### config.mk
export PLATFORM = asap7
export DESIGN_NAME = multi_debounce_toggle
export DESIGN_NICKNAME = d
export VERILOG_FILES = /design/src/rtl/multi_debounce_toggle.sv
export SDC_FILE = /design/constraint.sdc
export NUM_CORES = 1
export LEC_CHECK = 0
export ABC_AREA = 1
export BUFFER_PORTS_ARGS = -buffer_cell BUFx4_ASAP7_75t_R
export CORE_MARGIN = 1
export CORE_UTILIZATION = 58
export CORNER = BC
export CTS_BUF_LIST = BUFx8_ASAP7_75t_R
export DETAILED_ROUTE_END_ITERATION = 12
export HOLD_SLACK_MARGIN = 6.0
export PLACE_DENSITY = 0.77
export SYNTH_ARGS = -nofsm -noshare
export SYNTH_HDL_FRONTEND = slang
export SYNTH_SLANG_ARGS = --single-unit
export TNS_END_PERCENT = 100
### constraint.sdc
# times in ps, capacitances in fF
create_clock -name i_Clk -period 230 [get_ports i_Clk]
set_input_delay 57.5 -clock i_Clk [delete_from_list [all_inputs] [get_ports i_Clk]]
set_output_delay 57.5 -clock i_Clk [all_outputs]
set_load 0.5 [all_outputs]
### src/rtl/multi_debounce_toggle.sv
// multi_debounce_toggle: per-channel synchroniser, debounce filter, edge pulses, toggle and long-press detector
module multi_debounce_toggle #(
  parameter int NUM_CH            = 4,
  parameter int DEBOUNCE_LIMIT    = 250000,
  parameter int HOLD_LIMIT        = 12500000,
  parameter int TOGGLE_ON_RELEASE = 1
) (
  input  logic              i_Clk,
  input  logic              i_Reset,
  input  logic [NUM_CH-1:0] i_Bouncy,
  output logic [NUM_CH-1:0] o_Debounced,
  output logic [NUM_CH-1:0] o_Rise,
  output logic [NUM_CH-1:0] o_Fall,
  output logic [NUM_CH-1:0] o_Toggle,
  output logic [NUM_CH-1:0] o_Held
);
  localparam int DW = DEBOUNCE_LIMIT > 1 ? $clog2(DEBOUNCE_LIMIT) : 1;
  localparam int HW = HOLD_LIMIT > 0 ? $clog2(HOLD_LIMIT + 1) : 1;
  localparam logic [DW-1:0] D_LAST = DW'(DEBOUNCE_LIMIT - 1);
  localparam logic [HW-1:0] H_MAX = HW'(HOLD_LIMIT);
  localparam logic [HW-1:0] H_LAST = HW'(HOLD_LIMIT - 1);
  localparam bit HOLD_EN = HOLD_LIMIT != 0;
  localparam bit ON_FALL = TOGGLE_ON_RELEASE != 0;
  for (genvar k = 0; k < NUM_CH; k++) begin : g_ch
    logic s1_q;
    logic s2_q;
    logic deb_q;
    logic deb_d;
    logic rise_q;
    logic rise_d;
    logic fall_q;
    logic fall_d;
    logic tog_q;
    logic tog_d;
    logic held_q;
    logic held_d;
    logic done;
    logic [DW-1:0] dcnt_q;
    logic [DW-1:0] dcnt_d;
    logic [HW-1:0] hcnt_q;
    logic [HW-1:0] hcnt_d;
    // commit a new level after DEBOUNCE_LIMIT disagreeing samples; hold counter saturates so it fires once per press
    always_comb begin
      done = s2_q != deb_q && dcnt_q == D_LAST;
      dcnt_d = (s2_q == deb_q || done) ? '0 : dcnt_q + 1'b1;
      deb_d = done ? s2_q : deb_q;
      rise_d = done && s2_q;
      fall_d = done && !s2_q;
      tog_d = tog_q ^ (ON_FALL ? fall_q : rise_q);
      hcnt_d = !deb_q ? '0 : (hcnt_q == H_MAX ? hcnt_q : hcnt_q + 1'b1);
      held_d = HOLD_EN && deb_q && hcnt_q == H_LAST;
    end
    // channel state; reset discards any partial debounce or hold count
    always_ff @(posedge i_Clk) begin
      if (i_Reset) begin
        s1_q <= 1'b0;
        s2_q <= 1'b0;
        deb_q <= 1'b0;
        rise_q <= 1'b0;
        fall_q <= 1'b0;
        tog_q <= 1'b0;
        held_q <= 1'b0;
        dcnt_q <= '0;
        hcnt_q <= '0;
      end else begin
        s1_q <= i_Bouncy[k];
        s2_q <= s1_q;
        deb_q <= deb_d;
        rise_q <= rise_d;
        fall_q <= fall_d;
        tog_q <= tog_d;
        held_q <= held_d;
        dcnt_q <= dcnt_d;
        hcnt_q <= hcnt_d;
      end
    end
    assign o_Debounced[k] = deb_q;
    assign o_Rise[k] = rise_q;
    assign o_Fall[k] = fall_q;
    assign o_Toggle[k] = tog_q;
    assign o_Held[k] = held_q;
  end
endmodule

==> flow_summary.toml, run 1 <==
[status]
status = "finished clean"

[global_route]
grt_pass1_wl_um = 3890
grt_pass1_vias = 9138
grt_max_degree = 24
grt_overflow_total = 0
track_usage = 0.0818

[floorplan]
core_um2 = 274
dieHeight_um = 18.7
start_util = 0.589
dieArea_um2 = 349
rows = 61
die_w_um = 18.7
io_pins = 26

[clock_tree]
ctsResizeCount = 0
clockBufferDepth = 2
root_buffer = "BUFx8"
cts_hold_buf = 0
postCtsSetupBuffers = 0
clock_latency_ps = 52
cts_tree = "built"
htree_levels = 4
clk_pin_slew_worst_paths_ps = 18
cts-buffers-inserted = 17
cts_sinks = 196

[worst_setup_path]
reg2regPathDepth = 6
crit_required_ps = 173
arrival_ps = 142
reg2reg_slack_ps = 36
crit_path_start_kind = "register"
cp-end-kind = "output pin"
rr_startpoint = "g_ch[3].dcnt_q[0]"
critPathKind = "reg2out"
cp_max_fo = 3
r2r_end = "g_ch[3].dcnt_q[8]"

[routing]
wire_per_inst_um = 1.49
drt-initial-drc-count = 187
num_vias = 9386
vias_per_cell = 6.34
routed_wl_um = 2210
first_pass_iters = 3
drc = 0
ant_nets = 0

[sta]
setup_viol = 0
fin_worst_skew_ps = 5.24
fmax_mhz = 5020
drv_slew = 0
finalHoldViolCount = 0
grt_setup_unrepaired = "no"
fin_crit_ps = 199
setup_tns_ps = 0
min_period_over_period = 0.866
worst_pin_slew_ps = 65.9
relSlewSlack = 0.794

[min_path]
hold_path.class = "in2reg"
holdPathEnd = "g_ch[1].s1_q"
hold_start = "i_Bouncy[1]"
min_path_cells = 2

[place]
dpl_cell_area_um2 = 165
port_buffers = 25
hpwlAfterDp_um = 1710
gp_congestion = 0.519

[final_layout]
final_area_um2 = 171
num_antenna_cells = 0
syn2layout_area_growth_pct = 5.82
drive_gt1_frac = 0.183
postLayoutCoreUtil = 0.623
nets = 1351

[power]
leakage_uw = 0.100
vdd.ir_drop.worst_mv = 6.05
power_density_mw_per_mm2 = 13200
power_uw = 2240

[synthesis]
avgSynthCellArea_um2 = 0.121
syn_nets = 1335
ys_seq_elements = 196
netlist.area_leader.share = 0.354
netlist_instances = 1329
yosysTopAreaCell = "DFFHQNx1"
synthTopCellsByArea = "DFFHQNx1 35%, NOR2x1 15%, NAND2x1 11%, INVx1 4.6%, OAI21x1 3.8%"
ys_warn_count = 1
yosysSeqAreaShare = 0.354
netlist_area_um2 = 161
synth_cell_type_count = 29

[job]
timing.max_cap.violations = 0
[cells in the final DEF, fill, tap and decap left out, drive strengths merged]
master,Yosys,routed
AND2,60,60
AND3,67,67
AND4,12,12
AO21,23,23
AOI21,42,42
BUF,46,60
CKINVDC,0,6
DFFHQN,196,196
INV,176,185
NAND2,223,223
NAND3,36,36
NOR2,295,295
NOR3,15,15
OA21,27,27
OAI21,52,52
OR2,7,7
OR4,7,7
XNOR2,18,18
XOR2,27,27
[power by group]
group / switching, uW / internal (uW)
clock network: 537 / 394
logic: 16.9 / 11.5
registers: 3.40 / 1280
total: 557 / 1690
[layout make-up]
type	instances	area, um^2
inverters	176	7.87
clock inverters	15	2.84
clock buffers	17	2.97
repair buffers	43	4.42
fillers	1459	103
multi-input cells	911	91.9
flip-flops and latches	196	57.2
well taps	122	3.56
[registers in the layout (all words and copies together), names as in the netlist]
| name | count |
|---|---|
| g_ch.rise_q | 4 |
| g_ch.s1_q | 4 |
| g_ch.s2_q | 4 |
| g_ch.held_q | 4 |
| g_ch.tog_q | 4 |
| g_ch.dcnt_q | 72 |
| g_ch.deb_q | 4 |
| g_ch.fall_q | 4 |
| g_ch.hcnt_q | 96 |
[kinds of logic after synthesis]
| family | synth area share |
|---|---|
| simple gates | 0.427 |
| buf+inv | 0.0761 |
| flops | 0.354 |
| compound gates | 0.0975 |
| xor+xnor | 0.0448 |
[how the worst max path moves through the flow]
| stage | from | end | slack, ps | cells past startpoint |
|---|---|---|---|---|
| after global routing | g_ch[0].deb_q | o_Debounced[0] | 24 | 2 |
| final | g_ch[0].deb_q | o_Debounced[0] | 31 | 2 |
| after floorplan | g_ch[2].dcnt_q[0] | g_ch[2].dcnt_q[16] | 45 | 6 |
| after detailed placement | i_Reset | g_ch[0].held_q | 13 | 7 |
| after global placement | i_Reset | g_ch[0].held_q | 14 | 7 |
| after CTS | g_ch[0].deb_q | o_Debounced[0] | 25 | 2 |
[critical path, cell delays in order (launching register included)]
cell      delay, ps
DFFHQNx1         44
INVx1            22
BUFx4            24
[per-layer routing]
| layer | wire length (um) | up-vias | GRT usage | part of all wire |
|---|---|---|---|---|
| M1 | - | 4106 | - | - |
| M6 | 0 | 0 | 0 | 0 |
| M2 | 999 | 5046 | 0.200 | 0.45 |
| M4 | 95 | 31 | 0.0187 | 0.043 |
| M5 | 25 | 0 | 0.0139 | 0.011 |
| M3 | 1090 | 203 | 0.166 | 0.49 |
| M7 | 0 | - | 0 | 0 |
[synth_stat cells]
master and number:
XOR2x2 27, OR4x1 7, INVx4 2, NAND2x2 11
OA21x2 27, BUFx2 28, XNOR2x2 17, BUFx12f 2
OR2x2 7, AND2x2 59, AOI21x1 42, NAND3x2 1
AND4x1 12, NOR2x2 16, AND2x4 1, BUFx3 8
BUFx6f 7, NOR2x1 279, BUFx4f 1, INVx2 6
AND3x1 67, NAND3x1 35, NAND2x1 212, OAI21x1 52
INVx1 168, XNOR2x1 1, NOR3x1 15, AO21x1 23
DFFHQNx1 196
[stage by stage]
| step | worst slack, ps | hold slack, ps | instances |
|---|---|---|---|
| 2_1_floorplan | 45.2 | 32.6 | 1329 |
| 3_3_place_gp | 13.8 | 32.9 | 1448 |
| 3_5_place_dp | 12.5 | 33.3 | 1448 |
| 4_1_cts | 25.0 | 17.6 | 1480 |
| 5_1_grt | 24.1 | 18.5 | 1480 |
| 6_report | 30.9 | 21.1 | 1480 |
No activity file was read; power rests on OpenSTA's default activity.
==> inputs of run 2 (changes only) <==
--- a/config.mk
+++ b/config.mk
@@ -6,14 +6,13 @@
 export NUM_CORES = 1
 export LEC_CHECK = 0
 export ABC_AREA = 1
-export BUFFER_PORTS_ARGS = -buffer_cell BUFx4_ASAP7_75t_R
 export CORE_MARGIN = 1
 export CORE_UTILIZATION = 58
 export CORNER = BC
 export CTS_BUF_LIST = BUFx8_ASAP7_75t_R
 export DETAILED_ROUTE_END_ITERATION = 12
-export HOLD_SLACK_MARGIN = 6.0
-export PLACE_DENSITY = 0.77
+export DONT_BUFFER_PORTS = 1
+export PLACE_DENSITY = 0.76
 export SYNTH_ARGS = -nofsm -noshare
 export SYNTH_HDL_FRONTEND = slang
 export SYNTH_SLANG_ARGS = --single-unit
==> flow_summary.toml, run 2 (synthesized netlist as in run 1, its figures left out) <==
[status]
status = "finished clean"

[min_path]
holdPathEnd = "g_ch[2].s2_q"
hold_start = "i_Reset"
hold_path.class = "in2reg"
min_path_cells = 1

[sta]
setup_viol = 0
fin_crit_ps = 197
fmax_mhz = 5070
min_period_over_period = 0.857
finalHoldViolCount = 0
relSlewSlack = 0.771
worst_pin_slew_ps = 73.2
setup_tns_ps = 0
grt_setup_unrepaired = "no"
fin_worst_skew_ps = 4.94
drv_slew = 0

[final_layout]
largest_reg_flops = 96
num_antenna_cells = 0
postLayoutCoreUtil = 0.613
seq_area_um2 = 57.2
drive_gt1_frac = 0.168
final_common_cell = "NOR2x1"
largest_register = "g_ch.hcnt_q"
fillCellCount = 1420
multi_input_comb_area_um2 = 91.9
final_cell_mix = "279 x NOR2x1, 212 x NAND2x1, 196 x DFFHQNx1"
top_regs = "g_ch.hcnt_q (96), g_ch.dcnt_q (72)"
nets = 1327
syn2layout_area_growth_pct = 4.02

[floorplan]
dieHeight_um = 18.7
dieArea_um2 = 349
die_w_um = 18.7
io_pins = 26
start_util = 0.589
core_um2 = 274
rows = 61

[power]
leakage_uw = 0.0979
p_clk_frac = 0.412
power_density_mw_per_mm2 = 13300
p_int_uw = 1690
power_uw = 2230
vdd.ir_drop.worst_mv = 10.6
swShare = 0.239
power_frac_seq = 0.578
pwr-share-comb = 0.010
switchingPower_uw = 532

[routing]
wl_m3_um = 1060
wl_m4_um = 94
num_vias = 9252
routed_wl_um = 2200
wl_m2_um = 1000
first_pass_iters = 3
wire_per_inst_um = 1.51
ant_nets = 0
drc = 0
drt-initial-drc-count = 197
vias_per_cell = 6.35

[worst_setup_path]
cp_max_fo = 7
cp-end-kind = "register"
critPathKind = "reg2reg"
critical-path-max-stage-delay_ps = 50
crit_path_start_kind = "register"
cp_slowest_cell = "DFFHQNx1"
reg2reg_slack_ps = 33
crit_required_ps = 270
cp_common_cell = "NOR2x1"
r2r_end = "g_ch[2].dcnt_q[10]"
rr_startpoint = "g_ch[2].dcnt_q[0]"
path_cells = "NOR2x2, NAND2x2, NOR2x1, NAND2x1, XNOR2x2, NOR2x1"
arrival_ps = 237
reg2regPathDepth = 6

[clock_tree]
clk_pin_slew_worst_paths_ps = 18
root_buffer = "BUFx8"
clock_latency_ps = 51
ctsResizeCount = 0
cts_sinks = 196
htree_levels = 4
clockBufferDepth = 2
cts_tree = "built"
cts-buffers-inserted = 17

[global_route]
grt_max_degree = 19
use_m4 = 0.0205
gr-usage-m3 = 0.161
grt_overflow_total = 0
grt_pass1_wl_um = 3840
grt_pass1_vias = 8917
busiest_layer = "M2"
track_usage = 0.0812
use_m2 = 0.197

[job]
timing.max_cap.violations = 0

[place]
gp_congestion = 0.528
hpwlAfterDp_um = 1700
port_buffers = 0
==> run 2: cell type report <==
class                   instances  share of cell area
clock inverters                14              0.0137
well taps                     122              0.0212
repair buffers                 19              0.0112
flip-flops and latches        196               0.341
inverters                     176              0.0469
multi-input cells             911               0.548
clock buffers                  18              0.0188
==> run 2: what timing repair did <==
item | 4_1_cts | 5_1_grt
endpoints found under the hold margin | 2 | 0
hold buffers | 1 | 0
setup endpoints to repair | 0 | 0
setup buffers | 0 | 0
==> run 2: metrics by stage <==
step	setup WS, ps	instance area, um^2	instances	hold WS [ps]
6_report	32.8	168	1456	3.02
2_1_floorplan	45.2	161	1329	32.6
3_3_place_gp	29.5	162	1423	33.0
5_1_grt	25.8	168	1456	0.0795
3_5_place_dp	29.0	162	1423	33.1
4_1_cts	34.8	168	1456	0.151
==> run 2: power by group through the flow <==
stage                     sequential (uW)  combinational [uW]  clock, uW
final                                1290                22.8        917
after global routing                 1290                23.9        966
after CTS                            1290                23.1        932
after detailed placement             1330                22.3          0
after global placement               1330                22.2          0
after floorplan                      1330                24.3          0
==> run 2: how the worst max path moves through the flow <==
| stage | slack (ps) | end | start | depth (start not counted) |
|---|---|---|---|---|
| 3_3_place_gp | 30 | g_ch[3].hcnt_q[22] | i_Reset | 7 |
| 5_1_grt | 26 | g_ch[2].dcnt_q[10] | g_ch[2].dcnt_q[0] | 6 |
| 4_1_cts | 35 | g_ch[2].dcnt_q[16] | g_ch[2].dcnt_q[0] | 6 |
| 2_1_floorplan | 45 | g_ch[2].dcnt_q[16] | g_ch[2].dcnt_q[0] | 6 |
| 3_5_place_dp | 29 | g_ch[3].hcnt_q[21] | i_Reset | 7 |
| 6_report | 33 | g_ch[2].dcnt_q[10] | g_ch[2].dcnt_q[0] | 6 |
==> run 2: worst max-delay path: cells and delay by family, from the launching register on <==
| kind | cells | cell delay, ps |
|---|---|---|
| flip-flops | 1 | 50 |
| XOR/XNOR | 1 | 29 |
| AND/OR/NAND/NOR | 5 | 104 |
==> run 2: per-layer routing <==
layer	part of all wire	up-vias
M7	0	-
M6	0	0
M5	0.020	0
M4	0.043	30
M3	0.48	173
M2	0.46	4992
M1	-	4057
==> inputs of run 3 (changes only) <==
--- a/config.mk
+++ b/config.mk
@@ -5,7 +5,7 @@
 export SDC_FILE = /design/constraint.sdc
 export NUM_CORES = 1
 export LEC_CHECK = 0
-export ABC_AREA = 1
+export ABC_AREA = 0
 export CORE_MARGIN = 1
 export CORE_UTILIZATION = 58
 export CORNER = BC
==> flow_summary.toml, run 3 <==
[power]
power_density_mw_per_mm2 = 16500
vdd.ir_drop.worst_mv = 9.12
power_uw = 2140
leakage_uw = 0.0821

[floorplan]
die_w_um = 16.5
rows = 53
start_util = 0.591
io_pins = 26
core_um2 = 207
dieHeight_um = 16.5
dieArea_um2 = 273

[synthesis]
yosysTopAreaCell = "DFFHQNx1"
netlist_instances = 895
synthTopCellsByArea = "DFFHQNx1 47%, AND3x1 8.7%, NAND2x1 6.7%, OAI21x1 4.2%, OR3x1 3.6%"
ys_async_sr_fraction = 0
synth_ff_type = "DFFHQNx1"
synth_cell_type_count = 31
avgSynthCellArea_um2 = 0.137
syn_nets = 901
yosysSeqAreaShare = 0.467
yosysMostFrequentCell = "DFFHQNx1"
yosys-top-cells-count = "196 x DFFHQNx1, 122 x AND3x1, 94 x NAND2x1, 65 x INVx1, 50 x OR3x1"
netlist_area_um2 = 122
ys_seq_elements = 196
ys_warn_count = 1
netlist.area_leader.share = 0.467

[routing]
drc = 0
drt-initial-drc-count = 169
wl_m2_um = 730
ant_nets = 0
routed_wl_um = 1790
first_pass_iters = 4
num_vias = 7490
vias_per_cell = 7.29
wl_m3_um = 931
wl_m4_um = 93
wire_per_inst_um = 1.74

[worst_setup_path]
cp_slowest_cell = "OR5x1"
cp_common_cell = "OR5x1"
crit_path_start_kind = "register"
crit_required_ps = 270
critical-path-max-stage-delay_ps = 48
path_buf_inv = 0
cp_max_fo = 8
path_cells = "OR5x1, OR4x1, OR5x1, OAI21x1, AND3x1"
crit_family = "simple AND/OR/NAND/NOR gates"
arrival_ps = 257
cp-end-kind = "register"
critPathKind = "reg2reg"

[place]
dpl_cell_area_um2 = 126
place_ws_ps = 11.2
gp_congestion = 0.566
place_inst = 996
hpwlAfterDp_um = 1310
port_buffers = 0

[clock_tree]
cts_sinks = 196
cts_hold_buf = 0
ctsResizeCount = 0
cts-buffers-inserted = 17
htree_levels = 4
clock_latency_ps = 50
cts_tree = "built"
root_buffer = "BUFx8"
clk_pin_slew_worst_paths_ps = 17
postCtsSetupBuffers = 0
clockBufferDepth = 2

[final_layout]
largest_reg_flops = 96
num_antenna_cells = 0
nets = 915
final_cell_mix = "195 x DFFHQNx1, 122 x AND3x1, 94 x NAND2x1"
largest_register = "g_ch.hcnt_q"
syn2layout_area_growth_pct = 6.07
fillCellCount = 992
drive_gt1_frac = 0.235
top_regs = "g_ch.hcnt_q (96), g_ch.dcnt_q (72)"
layoutNonFillerInstCount = 1028
final_area_um2 = 130
final_common_cell = "DFFHQNx1"

[sta]
fin_ws_ps = 13.0
fin_worst_skew_ps = 4.60
setup_viol = 0
relSlewSlack = 0.721
min_period_over_period = 0.943
drv_slew = 0
fin_crit_ps = 217
worst_pin_slew_ps = 89.2
finalHoldViolCount = 0
grt_setup_unrepaired = "no"
fmax_mhz = 4610

[min_path]
hold_path.class = "in2reg"

[job]
timing.max_cap.violations = 0

[global_route]
track_usage = 0.0803
grt_overflow_total = 0
grt_max_degree = 27
grt_pass1_wl_um = 3060
grt_pass1_vias = 7032

[status]
status = "finished clean"
-- run 3: worst register-to-register path: stages (launching register included) --
cell      delay, ps
DFFHQNx1         43
OR5x1            40
OR4x1            45
OR5x1            49
OAI21x1          12
AND3x1           18
-- run 3: kinds of logic (layout without fill, tap and decap cells) --
| logic type | Yosys count | count (layout) | share of synthesized area |
|---|---|---|---|
| simple gates | 470 | 470 | 0.357 |
| flops | 196 | 196 | 0.467 |
| buf+inv | 119 | 146 | 0.0574 |
| compound gates | 70 | 70 | 0.0661 |
| xor+xnor | 40 | 40 | 0.0526 |
-- run 3: final cells by class --
| type | instances | area (um^2) | area share |
|---|---|---|---|
| clock buffers | 17 | 2.97 | 0.0229 |
| well taps | 106 | 3.09 | 0.0238 |
| multi-input cells | 580 | 58.3 | 0.449 |
| inverters | 65 | 2.84 | 0.0219 |
| clock inverters | 15 | 1.14 | 0.00876 |
| repair buffers | 49 | 4.40 | 0.0339 |
| flip-flops and latches | 196 | 57.2 | 0.440 |
-- run 3: routing by layer --
metal / share of wire / up-vias / GRT usage
M1: - / 3102 / -
M2: 0.41 / 4089 / 0.179
M3: 0.52 / 272 / 0.168
M4: 0.052 / 27 / 0.0222
M5: 0.019 / 0 / 0.0203
M6: 0 / 0 / 0
M7: 0 / - / 0
-- run 3: worst paths after layout --
check,startpoint,end,slack [ps],cells past startpoint
setup / recovery,g_ch[3].hcnt_q[4],g_ch[3].hcnt_q[18],13,5
hold reg to reg,g_ch[2].s1_q,g_ch[2].s2_q,30,1
setup reg to reg,g_ch[3].hcnt_q[4],g_ch[3].hcnt_q[18],13,5
hold / removal,i_Reset,g_ch[0].s2_q,6,1
-- run 3: power breakdown --
| group | leakage [uW] | switching, uW | internal [uW] |
|---|---|---|---|
| clock network | 0.00337 | 467 | 367 |
| registers | 0.0324 | 2.36 | 1280 |
| logic | 0.0464 | 9.10 | 7.35 |
| total | 0.0821 | 479 | 1660 |
-- run 3: stage by stage --
stage | TNS (ps) | hold slack (ps) | util
2_1_floorplan | -7.84 | 32.8 | -
3_3_place_gp | 0 | 32.8 | 0.607
3_5_place_dp | 0 | 33.5 | 0.607
4_1_cts | 0 | 2.68 | 0.627
5_1_grt | 0 | 3.04 | 0.627
6_report | 0 | 5.76 | 0.627
